**src/rtl/seg_pkg.sv**
```systemverilog
`default_nettype none
// ============================================================================
// Module      : seg_pkg
// Description : Shared types and constants for the seven-segment display driver.
// Revision    : 1.0 - initial release
// ============================================================================
package seg_pkg;

    typedef enum logic [1:0] {
        IDLE    = 2'd0,
        CONVERT = 2'd1,
        COMMIT  = 2'd2
    } state_t;

    localparam logic [6:0] SEG_BLANK = 7'b1111111;

    // Active-low glyphs, bit0 = segment a ... bit6 = segment g.
    localparam logic [6:0] HEX_GLYPH [0:15] = '{
        7'b1000000, 7'b1111001, 7'b0100100, 7'b0110000,
        7'b0011001, 7'b0010010, 7'b0000010, 7'b1111000,
        7'b0000000, 7'b0010000, 7'b0001000, 7'b0000011,
        7'b1000110, 7'b0100001, 7'b0000110, 7'b0001110
    };

endpackage
`default_nettype wire

```
**src/rtl/hex_to_seg.sv**
```systemverilog
`default_nettype none
// ============================================================================
// Module      : hex_to_seg
// Description : Combinational 4-bit digit to active-low 7-segment decoder.
// Revision    : 1.0 - initial release
// ============================================================================
module hex_to_seg
    import seg_pkg::*;
(
    input  logic [3:0] digit,
    input  logic       blank,
    output logic [6:0] segments
);

    always_comb begin
        segments = HEX_GLYPH[digit];
        if (blank) begin
            segments = SEG_BLANK;
        end
    end

endmodule
`default_nettype wire

```
**src/rtl/seg_display_driver.sv**
```systemverilog
`default_nettype none
// ============================================================================
// Module      : seg_display_driver
// Description : 4-digit multiplexed display with hex or double-dabble decimal.
// Revision    : 1.0 - initial release
// ============================================================================
module seg_display_driver
    import seg_pkg::*;
#(
    parameter int RefreshCount = 50000
) (
    input  logic        Clock,
    input  logic        Reset,
    input  logic [15:0] Value,
    input  logic        Load,
    input  logic        DecimalMode,
    output logic        Busy,
    output logic        Overflow,
    output logic [6:0]  Segments,
    output logic [3:0]  Anodes
);

    localparam int CNT_W = (RefreshCount > 1) ? $clog2(RefreshCount) : 1;
    localparam logic [CNT_W-1:0] CNT_LAST = CNT_W'(RefreshCount - 1);

    state_t            state;
    state_t            state_next;
    logic [3:0]        conv_cnt;
    logic [15:0]       shift_reg;
    logic [19:0]       bcd;
    logic [15:0]       bcd_adj;
    logic [3:0][3:0]   digits;
    logic [3:0]        blank;
    logic [3:0]        commit_blank;
    logic              bcd_ovf;
    logic              zero3;
    logic              zero2;
    logic              zero1;
    logic              load_ok;
    logic [CNT_W-1:0]  refresh_cnt;
    logic [1:0]        index;
    logic [6:0]        glyph;

    assign load_ok = Load && (state == IDLE);
    assign Busy    = (state != IDLE);

    always_ff @(posedge Clock) begin
        if (Reset) begin
            state <= IDLE;
        end else begin
            state <= state_next;
        end
    end

    always_comb begin
        state_next = state;
        case (state)
            IDLE:    if (load_ok && DecimalMode) state_next = CONVERT;
            CONVERT: if (conv_cnt == 4'd15) state_next = COMMIT;
            COMMIT:  state_next = IDLE;
            default: state_next = IDLE;
        endcase
    end

    // Digit 4 never reaches 5 before the final shift of a 16-bit input, so it needs no adjust.
    always_comb begin
        bcd_adj = bcd[15:0];
        for (int i = 0; i < 4; i++) begin
            if (bcd[4*i +: 4] >= 4'd5) begin
                bcd_adj[4*i +: 4] = bcd[4*i +: 4] + 4'd3;
            end
        end
    end

    assign bcd_ovf      = (bcd[19:16] != 4'd0);
    assign zero3        = (bcd[15:12] == 4'd0);
    assign zero2        = (bcd[11:8]  == 4'd0);
    assign zero1        = (bcd[7:4]   == 4'd0);
    assign commit_blank = bcd_ovf ? 4'b0000
                                  : {zero3, zero3 & zero2, zero3 & zero2 & zero1, 1'b0};

    always_ff @(posedge Clock) begin
        if (Reset) begin
            conv_cnt  <= '0;
            shift_reg <= '0;
            bcd       <= '0;
            digits    <= '0;
            blank     <= '0;
            Overflow  <= 1'b0;
        end else begin
            case (state)
                IDLE: begin
                    if (load_ok && DecimalMode) begin
                        shift_reg <= Value;
                        bcd       <= '0;
                        conv_cnt  <= '0;
                    end else if (load_ok) begin
                        digits   <= Value;
                        blank    <= '0;
                        Overflow <= 1'b0;
                    end
                end
                CONVERT: begin
                    {bcd, shift_reg} <= {bcd[18:16], bcd_adj, shift_reg, 1'b0};
                    conv_cnt         <= conv_cnt + 4'd1;
                end
                COMMIT: begin
                    digits   <= bcd[15:0];
                    blank    <= commit_blank;
                    Overflow <= bcd_ovf;
                end
                default: begin
                end
            endcase
        end
    end

    hex_to_seg u_glyph (
        .digit    (digits[index]),
        .blank    (blank[index]),
        .segments (glyph)
    );

    // Anodes and Segments are both registered from the same index so they never disagree.
    always_ff @(posedge Clock) begin
        if (Reset) begin
            refresh_cnt <= '0;
            index       <= 2'd0;
            Anodes      <= 4'b1110;
            Segments    <= HEX_GLYPH[0];
        end else begin
            if (refresh_cnt == CNT_LAST) begin
                refresh_cnt <= '0;
                index       <= index + 2'd1;
            end else begin
                refresh_cnt <= refresh_cnt + CNT_W'(1);
            end
            Anodes   <= ~(4'b0001 << index);
            Segments <= glyph;
        end
    end

endmodule
`default_nettype wire
```
**config.mk**
```make
export PLATFORM = asap7
export DESIGN_NAME = seg_display_driver
export DESIGN_NICKNAME = d
export VERILOG_FILES = /design/src/rtl/seg_pkg.sv /design/src/rtl/hex_to_seg.sv /design/src/rtl/seg_display_driver.sv
export SDC_FILE = /design/constraint.sdc
export NUM_CORES = 1
export LEC_CHECK = 0
export ABC_AREA = 1
export BUFFER_PORTS_ARGS = -buffer_cell BUFx2_ASAP7_75t_R
export CORE_AREA = 3 3 14.7 14.9
export CORNER = BC
export DETAILED_ROUTE_END_ITERATION = 7
export DIE_AREA = 0 0 17.7 17.9
export GPL_ROUTABILITY_DRIVEN = 0
export PLACE_DENSITY = 0.73
export SLEW_MARGIN = 0
export SYNTH_ARGS = -nofsm -noshare
export SYNTH_HDL_FRONTEND = slang
export SYNTH_HIERARCHICAL = 1
export SYNTH_MINIMUM_KEEP_SIZE = 0
export SYNTH_SLANG_ARGS = --single-unit
```
**constraint.sdc**
```tcl
# times in ps, capacitances in fF
create_clock -name Clock -period 240 [get_ports Clock]
set_clock_uncertainty 5 [all_clocks]
set_input_delay 12 -clock Clock [delete_from_list [all_inputs] [get_ports Clock]]
set_output_delay 12 -clock Clock [all_outputs]
set_load 0.5 [all_outputs]
```
Word-level counts from Yosys, hierarchy flattened

Memories as Yosys holds them, arrays and structs flattened.
Index checks and enable logic that the tools add are counted.

Bits in registers: 92
ROM bits: 112
Output and inout bits: 13
Logic and storage cells: 87
Memories: 1

Memories:

| name             | depth | bits a word | read ports | clocked after memory_dff | write ports | RTL line         | RTL |
|---|---|---|---|---|---|---|---|
| (name not given) | 16    | 7           | 1          | 0                        | 0           | hex_to_seg.sv:16 | `segments = HEX_GLYPH[digit];` |

$add $sub $neg: 7
Magnitude comparators: 6
Eq/ne operators: 8
Shift operators: 1
Mux-type cells: 30
Bitwise logic cells: 4
Reductions and logical operators: 15

Operators by type and width:

| cell                  | number |
|---|---|
| $pmux 16 s2           | 2 |
| $mux 16               | 3 |
| $pmux 20 s2           | 1 |
| $mux 4                | 9 |
| $mux 20               | 1 |
| $add 16x1->16 const B | 1 |
| $add 4x2->4 const B   | 4 |
| $eq 16x16->1 const B  | 1 |
| $ge 4x3->1 const B    | 4 |
| $pmux 4 s2            | 2 |
| $mux 7                | 2 |
| $logic_not 4->1       | 3 |
| $bmux 4 s2            | 1 |
| $mux 6                | 1 |
| $ne 2x2->1 const B    | 3 |
| $reduce_bool 2->1     | 3 |
| $ge 5x5->1 const B    | 1 |
| $not 4->5             | 1 |
| $add 4x1->4 const B   | 1 |
| $eq 4x4->1 const B    | 1 |
| $mux 2                | 2 |
| $not 4->4             | 1 |
| $pmux 2 s2            | 1 |
| $reduce_and 2->1      | 2 |
| 15 further kinds      | 20 |

Depth between registers and ports, before layout

Depth after elaboration: 7
Gate-level depth with buffers: 11
Depth with buffers taken out: 9

Cells and area by module

The synthesis kept the hierarchy.

Modules (own cells, without submodules):

| module             | times used | cells an instance | area an instance (sq um) | seq. area each (sq um) |
|---|---|---|---|---|
| seg_display_driver | 1          | 537               | 68.307                   | 26.536 |
| hex_to_seg         | 1          | 47                | 5.599                    | 0.000 |

Worst setup path before layout

No wires, ideal clock.

Kind: reg-to-reg
Start point: reg index[0]
End point: reg Segments[6]
Setup time: 15.1 ps
Data arrival time: 213.8 ps
Data required time: 219.9 ps
Slack: 6.2 ps
Cell stages (with the launch flop): 12
Period minus slack after synthesis: 233.8 ps
Cells stage by stage: DFFHQNx1 -> BUFx2 -> NOR2x1 -> AND2x2 -> OR4x1 -> BUFx12f -> INVx11 -> NOR2x2 -> NAND2x1 -> NAND2x1 -> OAI21x1 -> OR2x2

Longest elaborated chain between the ends: 6
Elaborated cells between the ends (all ways): 9
Classes of those cells: mux: 6; bitwise: 1; reduce/logical: 1; memory: 1

Ends and longest elaborated chain:

| item                                      | RTL line                  | RTL |
|---|---|---|
| start: declaration                        | seg_display_driver.sv:41  | `logic [1:0] index;` |
| start signal: assignment                  | seg_display_driver.sv:134 | `index <= index + 2'd1;` |
| $bmux 4 s2                                | seg_display_driver.sv:119 | `.digit (digits[index]),` |
| $mux 4 (implied by the code)              | seg_display_driver.sv:119 |  |
| $not 4->5 (implied by the code)           | hex_to_seg.sv:16          |  |
| $mem_v2 16x7                              | -                         |  |
| $mux 7 (implied by the code) (2 in a row) | hex_to_seg.sv:16          |  |
| end signal: assignment                    | seg_display_driver.sv:130 | `Segments <= HEX_GLYPH[0];` |
| end signal: assignment                    | seg_display_driver.sv:139 | `Segments <= glyph;` |
| end: declaration                          | seg_display_driver.sv:19  | `output logic [6:0] Segments,` |

Several ways; a longest one is shown, not always the timed one. The select of a mux whose other input is x is not followed.
A chain may end at the register's enable or synchronous reset.

Final worst setup path

Start point: reg index[0]
End point: reg Segments[2]

Longest elaborated chain between the ends: 7
Elaborated cells between the ends (all ways): 9
Classes of those cells: mux: 7; bitwise: 1; memory: 1

Ends and longest elaborated chain:

| item                                      | RTL line                  | RTL |
|---|---|---|
| $bmux 4 s2                                | seg_display_driver.sv:119 |  |
| $mux 4 (implied by the code)              | seg_display_driver.sv:119 |  |
| $not 4->5 (implied by the code)           | hex_to_seg.sv:16          |  |
| $mem_v2 16x7                              | -                         |  |
| $mux 7 (implied by the code) (2 in a row) | hex_to_seg.sv:16          |  |
| $mux 6 (*)                                | hex_to_seg.sv:17          | `if (blank) begin` |
| via glyph[2]                              | seg_display_driver.sv:42  | `logic [6:0] glyph;` |

The timed path passes the listed nets; every way through them passes the cells marked *. The select of a mux whose other input is x is not followed.

==> impl_results.md <==
* Port Buffers at 32
* Count of final hold-check violations at 0
* FF+latch count, synth at 91
* Layout cell share with drive strength beyond 1 at 30.86%
* Synth-to-layout area growth at 11.26%
* CP max-delay cell: DFFHQNx1
* Compound-Gate Fraction of Synth Area at 28.82%
* Max FFs per register at 20
* Vias in the first global route at 4,578
* CORE AREA at 135.4 um2
* Post-synth top cells: 91 x DFFHQNx1, 71 x INVx1, 65 x NOR2x1, 57 x NAND2x1, 47 x OAI21x1
* Sw Pwr at 346.8 uW
* VDD IR max at 6.368 mV
* Post-synth ARST share at 0%
* Worst-path clk slew at 20 ps
* Initial Util at 54.58%
* First-pass GRT wire length at 2107 um
* Post-CTS setup buffers at 0
* Total CTS buffers at 9
* Final hold slack at 4.765 ps
* # fillers at 689
* Startpoint types: flop
* Yosys cell types at 30
* Synth Cell Area at 73.91 um2
* Hold Path Class: in2reg
* DRT iter0 DRCs at 145
* CP Cell Sequence: INVx2 -> NOR2x1 -> AO22x1 -> AO21x1 -> BUFx3 -> INVx4 -> NOR2x2 -> OA21x2 -> OAI21x1 -> AND2x2
* Crit path largest cell delay at 49 ps
* Net Count, Synth at 604
* Worst slew pin tran at 102.5 ps
* FP Rows at 43
* Die ar. at 316.8 um2
* Util after Layout at 60.72%
* Most common cell in the netlist: DFFHQNx1
* Post-synthesis adder-cell area fraction at 0%
* Simple-gate share of the synthesized area at 22.37%
* Setup crit end kind: flop
* Die height at 17.90 um
* Final setup vio count at 0
* Clock Path Buffers at 2
* Final wirelength at 1245 um
* H-tree depth at 3
* # DRC at 0
* Syn_area_per_cell at 0.1266 um2
* Type of the worst setup path: reg2reg
* Synth Instances at 584
* DR WL/cell at 1.667 um
* Total track usage at 4.950%
* Pwr dens at 14,970 nW/um2
* CTS root buf: BUFx4
* Ant diodes at 0
* Internal power at 884.1 uW
* Io pins at 33
* Max Clk Rate at 4374 MHz
* Xor and xnor area share after synthesis at 3.689%
* Unrepaired setup endpoints after global routing: no
* Setup TNS Final at 0 ps
* Share of Yosys cell area claimed by the top area cell type at 35.90%
* Crit path DAT at 264 ps
* Via Count at 4,714
* Yosys top cell by area: DFFHQNx1
* Drt pass-1 iters at 4
* Synth top area cells: DFFHQNx1 36%, NOR2x1 7.7%, OAI21x1 7.4%, AOI21x1 7.3%, NAND2x1 6.7%
* Die Wd at 17.70 um
* Nets@finish at 677
* Grt total ovfl at 0
* Tcrit/Tclk final at 95.25%
* Vias per cell at 6.311
* Combinational power share at 20.5%
* Sink Count at 91
* Max Cap Viol at 0
* Final ANT Viol Nets at 0
* Rel. slew slack at 67.96%
* Largest net degree at the start of global routing at 33
* Ys flop type: DFFHQNx1
* Worst EP required at 276 ps
* Clock power frac at 28.5%
* Clock Latency Late Sink at 49 ps
* Tmin final at 228.6 ps
* Hpwl dp at 955.6 um
* Register share of total power at 51.1%
* YS warnings at 33
* CTS tree: built
* Slew Viols, Final at 0
* Peak fanout along the critical path at 9
* Status: completed
* Seq/Total Area, Yosys at 35.90%
* Switching Fraction at 28.17%
* Top reg by flops: bcd
* Largest family of logic cells by synthesized area: compound AO/OA/AOI/OAI gates
* Pleak at 0.04928 uW
[critical path, delay by kind of cell (launching register included)]
family	cells	cell delay [ps]
DFF	1	49
AOI/OAI and AO/OA	4	65
buffers and inverters	3	53
and+or+nand+nor	3	44
[power groups by stage]
stage          clock network (uW)  logic [uW]  registers, uW
6_report                      350         252            629
5_1_grt                       373         264            630
4_1_cts                       357         254            629
3_3_place_gp                    0         236            650
3_5_place_dp                    0         238            651
2_1_floorplan                   0         215            649
[worst paths after layout]
kind,start,end,slack (ps),depth (start not counted)
max,index[0],Segments[2],11,10
min,Load,blank[3],5,5
max reg2reg,index[0],Segments[2],11,10
min reg2reg,shift_reg[13],shift_reg[13],29,1
[repair_timing]
item,in CTS,in global routing
hold endpoints to repair,33,0
hold buffers,40,0
gates resized for setup,0,1
setup endpoints to repair,0,1
[per-layer routing]
metal | track usage, % | wire length [um] | vias up | share of wire, %
M7 | 0 | 0 | - | 0
M6 | 0 | 0 | 0 | 0
M5 | 2.055 | 49 | 0 | 3.9
M4 | 1.713 | 86 | 31 | 6.9
M3 | 9.773 | 611 | 134 | 49
M2 | 10.53 | 498 | 2515 | 40
M1 | - | - | 2034 | -
[per-stage QoR]
step	setup WS, ps	std cells	area, um2	total power [uW]
after floorplan	6.179	584	73.91	863.7
after global placement	10.01	692	77.62	886.6
after detailed placement	5.433	692	77.62	889.2
after CTS	7.112	747	82.22	1239
after global routing	5.109	747	82.23	1267
final	11.40	747	82.23	1231
[cell families after synthesis]
group	Yosys count
AO/OA/AOI/OAI	193
AND/OR/NAND/NOR	174
buffers and inverters	109
flip-flops	91
XOR/XNOR	17
[layout by cell type, fill, tap and decap left out, types with 3 or more instances in the layout]
master / instances
BUFx3: 19
NAND2x2: 3
AOI21x1: 46
NOR2x1: 65
OAI21x1: 47
AO22x1: 9
OAI22x1: 11
AND2x2: 15
NOR2x2: 5
XNOR2x2: 5
DFFHQNx1: 91
INVx4: 3
BUFx2: 75
NOR3x1: 3
NAND2x1: 57
AND3x1: 12
XOR2x2: 12
AO21x1: 34
INVx2: 4
OA21x2: 46
NAND3x1: 8
BUFx4: 9
INVx1: 70
[cell type report]
| class | count | area (um2) | share of cell area (%) |
|---|---|---|---|
| clock inverter | 1 | 0.07290 | 0.08865 |
| multi-input combinational | 384 | 40.56 | 49.33 |
| timing repair buffer | 93 | 7.203 | 8.759 |
| sequential | 91 | 26.54 | 32.27 |
| clock buffer | 14 | 1.604 | 1.950 |
| inverter | 78 | 3.747 | 4.557 |
| tap | 86 | 2.508 | 3.050 |
Power figures use the tool's default switching activity.
